==> config.mk <==
export PLATFORM = ihp-sg13g2
export DESIGN_NAME = div_unit_flat
export DESIGN_NICKNAME = d
export VERILOG_FILES = /design/src/rtl/div_unit_if.sv /design/src/rtl/div_unit.sv /design/src/flat_wrapper.sv
export SDC_FILE = /design/constraint.sdc
export NUM_CORES = 1
export LEC_CHECK = 0
export BUFFER_PORTS_ARGS = -buffer_cell sg13g2_buf_2
export CORE_AREA = 18 18 211 214
export DETAILED_ROUTE_END_ITERATION = 12
export DIE_AREA = 0 0 229 232
export MAX_ROUTING_LAYER = Metal4
export PLACE_DENSITY = 0.81
export REMOVE_ABC_BUFFERS = 1
export SYNTH_ARGS = -nofsm -noshare
export SYNTH_HDL_FRONTEND = slang
export SYNTH_SLANG_ARGS = --single-unit
==> constraint.sdc <==
create_clock -name clk -period 2.8 [get_ports clk]
set_input_delay 0.14 -clock clk [delete_from_list [all_inputs] [get_ports clk]]
set_output_delay 0.14 -clock clk [all_outputs]
set_load 0.005 [all_outputs]
==> src/rtl/div_unit_if.sv <==
// Request/result bundle between a requester and the signed divider.
// The requester drives the operands; the divider returns HI/LO results and status.
interface div_unit_if;
    logic        start;
    logic [31:0] a;
    logic [31:0] b;
    logic [31:0] hi;
    logic [31:0] lo;
    logic        busy;
    logic        done;
    logic        div_zero;

    modport master (
        output start, a, b,
        input  hi, lo, busy, done, div_zero
    );

    modport slave (
        input  start, a, b,
        output hi, lo, busy, done, div_zero
    );
endinterface

==> src/rtl/div_unit.sv <==
// Signed 32-bit restoring divider with MIPS DIV semantics.
// Produces the quotient on lo and the remainder on hi, 34 cycles after a start is accepted.
module div_unit (
    input  logic      clk,
    input  logic      reset,
    div_unit_if.slave bus
);
    typedef enum logic [1:0] {
        IDLE,
        CALC,
        FIX,
        FINISH
    } state_t;

    state_t      state;
    logic [31:0] rem;
    logic [31:0] quo;
    logic [31:0] dvs;
    logic [4:0]  cnt;
    logic        neg_q;
    logic        neg_r;
    logic [31:0] hi_q;
    logic [31:0] lo_q;
    logic        busy_q;
    logic        done_q;
    logic        dz_q;

    logic [31:0] a_abs;
    logic [31:0] b_abs;
    logic [32:0] shifted;
    logic [32:0] diff;

    assign a_abs   = bus.a[31] ? (~bus.a + 32'd1) : bus.a;
    assign b_abs   = bus.b[31] ? (~bus.b + 32'd1) : bus.b;
    assign shifted = {rem, quo[31]};
    // Remainder stays below the divisor, so a clear bit 32 means no borrow.
    assign diff    = shifted - {1'b0, dvs};

    assign bus.hi       = hi_q;
    assign bus.lo       = lo_q;
    assign bus.busy     = busy_q;
    assign bus.done     = done_q;
    assign bus.div_zero = dz_q;

    always_ff @(posedge clk) begin
        if (reset) begin
            state  <= IDLE;
            rem    <= '0;
            quo    <= '0;
            dvs    <= '0;
            cnt    <= '0;
            neg_q  <= 1'b0;
            neg_r  <= 1'b0;
            hi_q   <= '0;
            lo_q   <= '0;
            busy_q <= 1'b0;
            done_q <= 1'b0;
            dz_q   <= 1'b0;
        end else begin
            unique case (state)
                IDLE: begin
                    done_q <= 1'b0;
                    dz_q   <= 1'b0;
                    if (bus.start) begin
                        if (bus.b == 32'd0) begin
                            done_q <= 1'b1;
                            dz_q   <= 1'b1;
                            state  <= FINISH;
                        end else begin
                            quo    <= a_abs;
                            dvs    <= b_abs;
                            rem    <= '0;
                            cnt    <= '0;
                            neg_r  <= bus.a[31];
                            neg_q  <= bus.a[31] ^ bus.b[31];
                            busy_q <= 1'b1;
                            state  <= CALC;
                        end
                    end
                end
                CALC: begin
                    if (!diff[32]) begin
                        rem <= diff[31:0];
                        quo <= {quo[30:0], 1'b1};
                    end else begin
                        rem <= shifted[31:0];
                        quo <= {quo[30:0], 1'b0};
                    end
                    cnt <= cnt + 5'd1;
                    if (cnt == 5'd31) begin
                        state <= FIX;
                    end
                end
                FIX: begin
                    lo_q   <= neg_q ? (~quo + 32'd1) : quo;
                    hi_q   <= neg_r ? (~rem + 32'd1) : rem;
                    done_q <= 1'b1;
                    state  <= FINISH;
                end
                FINISH: begin
                    done_q <= 1'b0;
                    dz_q   <= 1'b0;
                    busy_q <= 1'b0;
                    state  <= IDLE;
                end
                default: begin
                    state <= IDLE;
                end
            endcase
        end
    end
endmodule

==> src/flat_wrapper.sv <==
// flat-port wrapper written by rule: the top's interface ports become plain ports
module div_unit_flat 
  (clk, reset, bus_start, bus_a, bus_b, bus_hi, bus_lo, bus_busy, bus_done, bus_div_zero);
  div_unit_if bus_i ();
  input  logic clk;
  input  logic reset;
  input wire logic [$bits(bus_i.start)-1:0] bus_start;
  input wire logic [$bits(bus_i.a)-1:0] bus_a;
  input wire logic [$bits(bus_i.b)-1:0] bus_b;
  output wire logic [$bits(bus_i.hi)-1:0] bus_hi;
  output wire logic [$bits(bus_i.lo)-1:0] bus_lo;
  output wire logic [$bits(bus_i.busy)-1:0] bus_busy;
  output wire logic [$bits(bus_i.done)-1:0] bus_done;
  output wire logic [$bits(bus_i.div_zero)-1:0] bus_div_zero;
  assign bus_i.start = bus_start;
  assign bus_i.a = bus_a;
  assign bus_i.b = bus_b;
  assign bus_hi = bus_i.hi;
  assign bus_lo = bus_i.lo;
  assign bus_busy = bus_i.busy;
  assign bus_done = bus_i.done;
  assign bus_div_zero = bus_i.div_zero;
  div_unit u_core (.clk(clk), .reset(reset), .bus(bus_i));
endmodule
== Word level (Yosys, flattened, before mapping) ==
Index checks and enable logic that the tools add are counted.
Cells by class
  divide/modulo/power cells: 0
  $lt $le $gt $ge: 0
  shift operators: 0
  multipliers: 0
  bitwise logic cells: 6
  equal/unequal tests: 7
  reductions and logical operators: 9
  multiplexer cells: 26
  add/subtract/negate cells: 6
Operators by type and width (number)
  2-to-1 mux 32 bit: 9
  adder 32 x 1 -> 32 bit (second input constant): 4
  NOT 32 bit: 4
  case mux 32 bit (2 select lines): 2
  subtractor 33 x 32 -> 33 bit: 1
  zero test 32 bit: 1
  2-to-1 mux 5 bit: 2
  case mux 5 bit (2 select lines): 1
  AND reduction 3 bit: 3
  case mux 2 bit (4 select lines): 1
  2-to-1 mux 2 bit: 3
  adder 5 x 1 -> 5 bit (second input constant): 1
  == test 5 bit (second input constant): 1
  2-to-1 mux 1 bit: 5
  == test 2 bit (second input constant): 2
  != test 2 bit (second input constant): 2
  case mux 1 bit (2 select lines): 2
  nonzero test 2 bit: 2
  case mux 1 bit (3 select lines): 1
  nonzero test 3 bit: 1
  == test 2 x 1 -> 1 bit (second input constant): 1
  zero test 2 bit: 1
  != test 2 x 1 -> 1 bit (second input constant): 1
  AND reduction 2 bit: 1
  other kinds (2): 2
Word-level totals
  memory bits (read-only): 0
  memories: 0
  output and inout bits: 67
  word-level logic and storage cells: 66
  flip-flop bits (word level): 172
  bits in writable memories: 0
  latch bits: 0
  input port bits: 67

== Longest topological paths before layout ==
Gate-level depths: netlist of the first run.
  word-level depth: 6
  mapped depth: 17
  depth with buffers taken out: 12

== Worst setup path before layout of the first run ==
Ideal clock, no wire load.
  kind: register -> register
  start point: register u_core.rem[9]
  end point: register u_core.rem[26]
  clock period less this slack: 2220 ps
  buffers on the path: 5
  required time: 2681 ps
  setup time: 119 ps
  setup slack: 580 ps
  stages on the path, launching flop included: 18
  data arrival time: 2101 ps
  cell sequence: dfrbpq_1 > buf_1 > xnor2_1 > nand4_1 > nor4_1 > a221oi_1 > o21ai_1 > buf_1 > a21o_1 > a22oi_1 > buf_2 > or4_1 > and4_1 > buf_4 > and2_1 > buf_2 > or4_1 > nand3_1
On the way
  longest elaborated chain between the ends: 3
RTL lines
  from (decl): RTL line div_unit.sv:16  | logic [31:0] rem;
  from (signal assigned): RTL line div_unit.sv:83  | rem <= diff[31:0];
  from (signal assigned): RTL line div_unit.sv:86  | rem <= shifted[31:0];
  subtractor 33 x 32 -> 33 bit: RTL line div_unit.sv:37  | assign diff = shifted - {1'b0, dvs};
  2-to-1 mux 32 bit: RTL line div_unit.sv:82  | if (!diff[32]) begin
  case mux 32 bit (2 select lines): RTL line div_unit.sv:60  | unique case (state)
Every way passes these cells.
A chain may end at the register's enable or synchronous reset.

== Final worst setup path of the first run ==
  start point: input bus_b[0]
  end point: register u_core.quo[7]
On the way
  longest elaborated chain between the ends: 3
RTL lines
  from (decl): RTL line flat_wrapper.sv:9  | input wire logic [$bits(bus_i.b)-1:0] bus_b;
  zero test 32 bit: RTL line div_unit.sv:65  | if (bus.b == 32'd0) begin
  != test 2 bit (no source line)
  AND reduction 3 bit (no source line)
  to (signal assigned): RTL line div_unit.sv:70  | quo <= a_abs;
  to (signal assigned): RTL line div_unit.sv:84  | quo <= {quo[30:0], 1'b1};
  to (signal assigned): RTL line div_unit.sv:87  | quo <= {quo[30:0], 1'b0};
  to (decl): RTL line div_unit.sv:17  | logic [31:0] quo;
Every way passes these cells.

==> impl_metrics.json, run 1 <==
{
  "outcome": "finished, violations left",
  "violations": "fanout limit",
  "drive_above_1_share": 0.1040,
  "vias": 11490,
  "grt_max_degree": 17,
  "core_area_um2": 37110,
  "worstPathRequired_ns": 3.04,
  "clockBufferDepth": 3,
  "gp_congestion": 0.6635,
  "final_common_cell": "nand2_1",
  "num_tap_cells": 0,
  "drv_fanout": 1,
  "peakVddDrop_uv": 7904,
  "finClkSkew_ns": 0.009759,
  "drtIter0Drc": 600,
  "clkTransAtPathRegs_ns": 0.03,
  "crit_arrival_ns": 2.86,
  "finalNetCount": 2018,
  "regArea_um2": 8426,
  "antenna_found_initial": 0,
  "yosysTopAreaCellShare": 0.3848,
  "nFillCells": 1873,
  "yosysSeqAreaShare": 0.3848,
  "start_kind": "input port",
  "period_share": 0.9367,
  "cts_tree": "built",
  "worstPathMaxFanout": 8,
  "crit_buf_inv": 4,
  "power.density_nw_per_um2": 259.1,
  "layout_common_cells": "nand2_1 (231), dfrbpq_1 (172), tiehi (172), nor2_1 (166), a21oi_1 (159)",
  "ys_ff_latch": 172,
  "multiInputGateArea_um2": 11980,
  "die_area_um2": 53130,
  "end_kind": "flop",
  "grt.total_usage": 0.1519,
  "areaGrowthSynthToFinish_pct": 17.82,
  "tightest_slew_ns": 0.4629,
  "die_y_um": 232,
  "portBuffers": 133,
  "yosys_warnings": 1,
  "path_cells": "dlygate4sd3_1 -> buf_2 -> nor4_2 -> nand4_1 -> nor4_2 -> nand4_1 -> or4_1 -> or4_1 -> nor3_2 -> a21o_2 -> buf_1 -> buf_1 -> nor2_1 -> a21oi_1 -> nand2_1 -> a21oi_1",
  "clockRootBuffer": "buf_8",
  "grt_pass1_wl_um": 71180,
  "die_w_um": 229,
  "max_stage_delay_ns": 0.36,
  "first_global_vias": 11100,
  "grt_setup_unrepaired": "yes",
  "reg2reg_depth": 14,
  "synthTopCellsByArea": "dfrbpq_1 (38%), xnor2_1 (8.6%), nand2_1 (7.7%)",
  "syn_inst": 1596,
  "initial_utilization": 0.5901,
  "drc_errors": 0,
  "via_per_inst": 5.860,
  "slew_headroom": 0.8154,
  "path_class": "in -> reg",
  "place_area_um2": 24130,
  "whs_path_depth": 3,
  "critPathTopFamily": "simple AND/OR/NAND/NOR gates",
  "synth_top_area_cell": "dfrbpq_1",
  "path_depth": 16,
  "drt-total-wl_um": 44840,
  "postRouteAntennaNets": 0,
  "fmax_mhz": 381.3,
  "yosys.cell_types.count": 35,
  "avgSynthCellArea_um2": 13.72,
  "wl_per_cell_um": 22.86,
  "clk_latency_ns": 0.37,
  "holdWs_ns": 0.02282,
  "hpwl_um": 35170,
  "period_minus_slack_ns": 2.623,
  "finalInstanceArea_um2": 25800,
  "io_pins": 134,
  "synthesis.area_um2": 21900,
  "synth-main-ff-cell": "dfrbpq_1",
  "maxCapViolations": 0,
  "overflow": 0,
  "clock-sinks": 172,
  "cts_made_buffers": 49,
  "hold_viol": 0,
  "finalMaxSlewViolations": 0,
  "std_cell_rows": 51,
  "hp-class": "in -> reg",
  "n_antenna_cell": 0,
  "h-tree-depth": 5,
  "crit_slowest_cell": "dlygate4sd3_1",
  "leakagePower_nw": 836.0,
  "setup_viol": 0,
  "first_pass_iters": 5
}
worst register-to-register path, delay by kind of cell, from the launching register on:
kind / cells / stage delay [ns]
simple gates: 4 / 0.63
xor+xnor: 1 / 0.11
buf+inv: 2 / 0.29
compound gates: 7 / 1.20
flops: 1 / 0.22
path summary, 6_finish.rpt:
check | startpoint | endpoint | slack (ns)
max reg2reg | u_core.quo[31] | u_core.rem[10] | 0.20
min reg2reg | u_core.bus.hi[9] | u_core.bus.hi[9] | 0.29
max | bus_b[0] | u_core.quo[7] | 0.18
min | bus_start | u_core.state[0] | 0.02
layer usage:
layer | global-route usage | routed length (µm) | vias to the layer above
Metal1 | - | - | 5974
Metal2 | 0.2896 | 24570 | 5152
Metal3 | 0.1602 | 17980 | 366
Metal4 | 0.003714 | 2279 | 0
Metal5 | - | 0 | -
cells in the mapped netlist (11+ instances only):
| master | n |
|---|---|
| nand2_1 | 231 |
| dfrbpq_1 | 172 |
| nor2_1 | 166 |
| a21oi_1 | 159 |
| o21ai_1 | 144 |
| xnor2_1 | 130 |
| buf_1 | 115 |
| nor3_1 | 59 |
| nand2b_1 | 51 |
| xor2_1 | 50 |
| inv_1 | 43 |
| nor2b_1 | 42 |
| nand3_1 | 25 |
| or2_1 | 25 |
| buf_2 | 23 |
| and2_1 | 22 |
| or4_1 | 18 |
| a21o_1 | 17 |
| a221oi_1 | 17 |
| nand4_1 | 14 |
| nand3b_1 | 11 |
| or3_1 | 11 |
repair_timing:
item / in CTS / in global routing
gates resized for setup: 0 / 0
hold buffers: 3 / 0
setup endpoints to repair: 0 / 23
endpoints found under the hold margin: 3 / 0
setup buffers: 0 / 6
power by group:
part           switching, mW  internal, mW
registers             0.0743          3.43
logic                  0.387         0.266
clock network          0.823          1.71
cell type report:
type / count / share of cell area
Clock buffer: 49 / 0.05831
Clock inverter: 12 / 0.002532
Inverter: 43 / 0.009073
Multi-Input combinational cell: 1233 / 0.4645
Sequential cell: 172 / 0.3266
Tie cell: 172 / 0.04839
Timing Repair Buffer: 280 / 0.09059
sequential cells by signal, indices dropped and copies added (netlist names):
register	count
u_core.rem	32
u_core.dvs	32
u_core.bus.hi	32
u_core.bus.lo	32
u_core.bus.div_zero	1
u_core.bus.done	1
u_core.state	2
u_core.bus.busy	1
u_core.neg_q	1
u_core.cnt	5
u_core.quo	32
u_core.neg_r	1
metrics by stage:
step | power, mW | TNS, ns | setup slack, ns | instances | util
after floorplan | 3.929 | 0 | 0.07856 | 1620 | -
after global placement | 4.133 | 0 | 0.2777 | 1891 | 0.6503
after detailed placement | 4.154 | 0 | 0.1868 | 1891 | 0.6503
after CTS | 6.690 | 0 | 0.1715 | 1955 | 0.6939
after global routing | 6.895 | -0.002322 | -0.001327 | 1961 | 0.6952
final | 6.684 | 0 | 0.1772 | 1961 | 0.6952
cell families after synthesis:
group	after synthesis	synth area share
AOI/OAI and AO/OA	348	0.1523
DFF	172	0.3848
other	1	0.0003315
and+or+nand+nor	704	0.2748
muxes	1	0.0008287
buffers and inverters	190	0.06762
xor gates and xnor gates	180	0.1193
(Power assumes the default switching activity.)
==> run 2, diff against run 1 <==
--- a/config.mk
+++ b/config.mk
@@ -5,12 +5,13 @@
 export SDC_FILE = /design/constraint.sdc
 export NUM_CORES = 1
 export LEC_CHECK = 0
+export ABC_AREA = 1
 export BUFFER_PORTS_ARGS = -buffer_cell sg13g2_buf_2
-export CORE_AREA = 18 18 211 214
+export CORE_AREA = 18 18 206 209
 export DETAILED_ROUTE_END_ITERATION = 12
-export DIE_AREA = 0 0 229 232
+export DIE_AREA = 0 0 224 227
 export MAX_ROUTING_LAYER = Metal4
-export PLACE_DENSITY = 0.81
+export PLACE_DENSITY = 0.82
 export REMOVE_ABC_BUFFERS = 1
 export SYNTH_ARGS = -nofsm -noshare
 export SYNTH_HDL_FRONTEND = slang
==> impl_metrics.json, run 2 <==
{
  "grt_max_degree": 17,
  "die_y_um": 227,
  "fin_ws_ns": -1.151,
  "finalMaxSlewViolations": 0,
  "tightest_slew_ns": 0.4811,
  "first_global_vias": 14280,
  "hold_viol": 0,
  "yosysTopAreaCellShare": 0.4056,
  "maxCapViolations": 0,
  "first_pass_iters": 6,
  "synth_xor_area_frac": 0.08733,
  "worstPathRequired_ns": 3.02,
  "crit_arrival_ns": 4.17,
  "setup_viol": 124,
  "hp-class": "in -> reg",
  "regToRegSetupSlack_ns": -1.15,
  "n_antenna_cell": 0,
  "antenna_found_initial": 0,
  "max_stage_delay_ns": 0.25,
  "synthSimpleGateAreaFrac": 0.2216,
  "yosys-top-cells-count": "a21oi_1 (231), nand2_1 (179), dfrbpq_1 (172)",
  "synth_top_area_cell": "dfrbpq_1",
  "peakVddDrop_uv": 11030,
  "violations": "fanout limit, setup timing",
  "synth.most_common_cell": "a21oi_1",
  "clockBufferDepth": 3,
  "synth_compound_area_frac": 0.1968,
  "slew_headroom": 0.8081,
  "cp_common_cell": "nand2_2",
  "drv_fanout": 1,
  "grt.total_usage": 0.2312,
  "syn_inst": 1504,
  "yosysSeqAreaShare": 0.4056,
  "gp_congestion": 0.6741,
  "finalInstanceArea_um2": 31570,
  "synthTopCellsByArea": "dfrbpq_1 (41%), a21oi_1 (10%), xnor2_1 (6.8%)",
  "wl_per_cell_um": 35.64,
  "portBuffers": 133,
  "clk_latency_ns": 0.40,
  "path_class": "reg -> reg",
  "die_area_um2": 50850,
  "vias": 17930,
  "areaGrowthSynthToFinish_pct": 51.96,
  "clkTransAtPathRegs_ns": 0.03,
  "final_util": 0.8901,
  "drc_errors": 0,
  "yosys_warnings": 1,
  "fmax_mhz": 253.1,
  "crit_slowest_cell": "nand4_1",
  "yosys.cell_types.count": 35,
  "period_share": 1.411,
  "avgSynthCellArea_um2": 13.82,
  "end_kind": "flop",
  "clock-sinks": 172,
  "hpwl_um": 35330,
  "via_per_inst": 7.045,
  "postRouteAntennaNets": 0,
  "cts_tree": "built",
  "io_pins": 134,
  "die_w_um": 224,
  "clockRootBuffer": "buf_8",
  "grt_setup_unrepaired": "yes",
  "leakagePower_nw": 582.7,
  "synth_comb_area_leader": "simple AND/OR/NAND/NOR gates",
  "finalNetCount": 2602,
  "drive_above_1_share": 0.2130,
  "drtIter0Drc": 2556,
  "layout_common_cells": "buf_1 (671), a21oi_1 (175), tiehi (172), dfrbpq_1 (165), buf_2 (163)",
  "synth-main-ff-cell": "dfrbpq_1",
  "final_common_cell": "buf_1",
  "outcome": "finished, violations left",
  "finClkSkew_ns": 0.02239,
  "overflow": 0,
  "h-tree-depth": 5,
  "place_area_um2": 24340,
  "ys_ff_latch": 172,
  "grt_pass1_wl_um": 98630,
  "power.density_nw_per_um2": 350.8,
  "cts_made_buffers": 49,
  "start_kind": "flop",
  "initial_utilization": 0.5858,
  "std_cell_rows": 50,
  "num_tap_cells": 0,
  "synthMuxAreaShare": 0,
  "drt-total-wl_um": 90710,
  "period_minus_slack_ns": 3.951,
  "core_area_um2": 35470,
  "synthesis.area_um2": 20780,
  "worstPathMaxFanout": 8
}
run 2: cell count changes in the layout (fill, tap and decap cells not counted), sizes merged, moves of 28 or more:
cell   before  now
buf       326  938
a22oi      10   47
a21oi     159  236
xnor2     130   97
inv        55  151
nor2b      42   14
run 2: what timing repair did:
action,4_1_cts,5_1_grt
endpoints found under the hold margin,18,1
hold buffers,16,1
endpoints found under the setup margin,41,126
pin swaps,36,122
setup buffers,382,214
resized for setup,70,225
run 2: final cells by class:
class / instances / area [µm²]
clock buffer: 49 / 1504
clock inverter: 12 / 65.32
fill: 886 / 3897
inverter: 139 / 858.2
multi-input combinational: 1095 / 11200
sequential: 172 / 8439
tie: 172 / 1248
timing repair buffer: 906 / 8257
run 2: layer usage:
layer / global-route usage / wire (µm)
Metal5: - / 0
Metal3: 0.2034 / 32990
Metal4: 0.06718 / 22050
Metal2: 0.4315 / 35670
run 2: logic make-up (layout without fill, tap and decap cells):
kind of cell,after synthesis,after routing
xor+xnor,125,125
compound gates,436,436
flops,172,172
simple gates,534,534
buf+inv,236,1106
other cells,1,172
run 2: final timing paths:
check	startpoint	endpoint	depth (start not counted)
setup reg to reg	u_core.dvs[0]	u_core.rem[9]	37
setup / recovery	u_core.dvs[0]	u_core.rem[9]	37
hold / removal	bus_a[17]	u_core.quo[17]	4
hold reg to reg	u_core.bus.lo[14]	u_core.bus.lo[14]	2
run 2: critical path, delay by kind of cell (launching register included):
kind            cells  cell delay, ns
compound gates      2            0.36
buf+inv             5            0.48
flops               1            0.20
simple gates       30            2.73
run 2: report_power, final:
part / switching (mW) / internal [mW]
Combinational: 2.56 / 1.99
Clock: 0.999 / 1.71
Sequential: 0.193 / 3.62
run 2: per-stage QoR:
stage	total power [mW]	hold WS [ns]	setup slack (ns)	TNS (ns)	cells
after floorplan	4.968	0.1899	-0.8131	-93.02	1578
after global placement	5.758	0.2904	-0.2854	-24.94	1962
after detailed placement	5.820	0.2994	-0.3599	-33.46	1962
after CTS	9.379	0.004341	-0.07082	-0.3761	2409
after global routing	11.26	0.02973	-1.193	-95.24	2545
final	11.07	0.05050	-1.151	-84.66	2545
==> run 3, diff against run 2 <==
--- a/config.mk
+++ b/config.mk
@@ -7,12 +7,11 @@
 export LEC_CHECK = 0
 export ABC_AREA = 1
 export BUFFER_PORTS_ARGS = -buffer_cell sg13g2_buf_2
-export CORE_AREA = 18 18 206 209
+export CORE_AREA = 18 18 216 219
 export DETAILED_ROUTE_END_ITERATION = 12
-export DIE_AREA = 0 0 224 227
+export DIE_AREA = 0 0 234 237
 export MAX_ROUTING_LAYER = Metal4
-export PLACE_DENSITY = 0.82
-export REMOVE_ABC_BUFFERS = 1
+export PLACE_DENSITY = 0.77
 export SYNTH_ARGS = -nofsm -noshare
 export SYNTH_HDL_FRONTEND = slang
 export SYNTH_SLANG_ARGS = --single-unit
==> constraint.sdc (replaced) <==
create_clock -name clk -period 3.47 [get_ports clk]
set_input_delay 0.1735 -clock clk [delete_from_list [all_inputs] [get_ports clk]]
set_output_delay 0.1735 -clock clk [all_outputs]
set_load 0.005 [all_outputs]
==> impl_metrics.json, run 3 (same netlist as run 2, synthesis figures left out) <==
{
  "outcome": "finished, violations left",
  "violations": "fanout limit",
  "holdWs_ns": 0.02692,
  "leakagePower_nw": 1001,
  "hp-class": "in -> reg",
  "postRouteAntennaNets": 0,
  "finalInstanceArea_um2": 25120,
  "initial_utilization": 0.5345,
  "areaGrowthSynthToFinish_pct": 20.90,
  "start_kind": "flop",
  "maxCapViolations": 0,
  "place_area_um2": 23120,
  "cts_made_buffers": 49,
  "hpwl_um": 34120,
  "crit_arrival_ns": 3.54,
  "finalMaxSlewViolations": 0,
  "worstPathMaxFanout": 3,
  "first_pass_iters": 5,
  "crit_slowest_cell": "dfrbpq_1",
  "layout_common_cells": "a21oi_1 (230), nand2_1 (177), tiehi (172), dfrbpq_1 (169), o21ai_1 (148)",
  "num_tap_cells": 0,
  "clk_latency_ns": 0.38,
  "max_stage_delay_ns": 0.19,
  "n_antenna_cell": 0,
  "clockRootBuffer": "buf_8",
  "grt_pass1_wl_um": 69210,
  "slew_headroom": 0.8432,
  "overflow": 0,
  "drtIter0Drc": 685,
  "period_minus_slack_ns": 3.285,
  "cts_tree": "built",
  "wl_metal4_um": 1904,
  "grt_max_degree": 17,
  "tightest_slew_ns": 0.3931,
  "std_cell_rows": 52,
  "p_total_mw": 6.589,
  "cp_common_cell": "buf_1",
  "wirelength_metal2_um": 22420,
  "end_kind": "flop",
  "first_global_vias": 10990,
  "drive_above_1_share": 0.1641,
  "antenna_found_initial": 0,
  "nFillCells": 2014,
  "clock-sinks": 172,
  "drt-total-wl_um": 44220,
  "fmax_mhz": 304.4,
  "die_y_um": 237,
  "hold_viol": 0,
  "path_class": "reg -> reg",
  "setup_viol": 0,
  "grt.total_usage": 0.1448,
  "dr_wl_metal3_um": 19900,
  "io_pins": 134,
  "h-tree-depth": 5,
  "clkTransAtPathRegs_ns": 0.03,
  "die_w_um": 234,
  "power.density_nw_per_um2": 262.3,
  "final_common_cell": "a21oi_1",
  "die_area_um2": 55460,
  "drv_fanout": 1,
  "drc_errors": 0,
  "peakVddDrop_uv": 8122,
  "top_layer": "Metal4",
  "worstPathRequired_ns": 3.73,
  "core_area_um2": 38870,
  "finClkSkew_ns": 0.007967,
  "gp_congestion": 0.6215,
  "finalNetCount": 1989,
  "vias": 11130,
  "portBuffers": 133,
  "period_share": 0.9466,
  "via_per_inst": 5.759,
  "wl_per_cell_um": 22.89,
  "clockBufferDepth": 3
}
-- run 3: worst paths after layout --
check            startpoint           endpoint  slack [ns]  depth (start not counted)
min                bus_b[5]      u_core.dvs[5]        0.03                          3
min reg2reg  u_core.rem[28]     u_core.rem[28]        0.31                          2
max reg2reg   u_core.quo[2]  u_core.bus.lo[19]        0.19                         37
max           u_core.quo[2]  u_core.bus.lo[19]        0.19                         37
-- run 3: area by class of cell --
class	count	area, µm²	share of cell area
Multi-Input combinational cell	1095	10580	0.4210
Sequential cell	172	8432	0.3356
Timing Repair Buffer	293	2491	0.09916
Clock buffer	49	1504	0.05987
Tie cell	172	1248	0.04969
Inverter	139	805.6	0.03207
Clock inverter	12	65.32	0.002600
-- run 3: power breakdown --
part / internal (mW) / switching, mW / total [mW]
Clock: 1.38 / 0.678 / 2.06
Sequential: 2.92 / 0.123 / 3.04
Combinational: 0.580 / 0.908 / 1.49
Total: 4.88 / 1.71 / 6.59
-- run 3: metal layers --
metal | track usage | up-vias
Metal5 | - | -
Metal4 | 0.002627 | 0
Metal3 | 0.1691 | 321
Metal2 | 0.2556 | 5023
Metal1 | - | 5782
-- run 3: per-stage QoR --
step                        util  setup slack (ns)  instances  setup TNS, ns
final                     0.6463            0.1853       1932              0
after global routing      0.6463           -0.1372       1932        -0.1562
after CTS                 0.6359           0.08624       1895              0
after detailed placement  0.5947           0.02439       1832              0
after global placement    0.5947            0.1662       1832              0
after floorplan                -            0.6430       1675              0
-- run 3: what timing repair did --
item,CTS,global route
hold endpoints to repair,5,2
hold buffers,2,2
setup buffers,0,35
endpoints found under the setup margin,0,41
resized for setup,0,27
-- run 3: critical path, delay by kind of cell, from the launching register on --
kind	cells	cell delay, ns
flops	1	0.19
xor+xnor	1	0.11
compound gates	1	0.06
buf+inv	23	1.44
simple gates	12	1.35
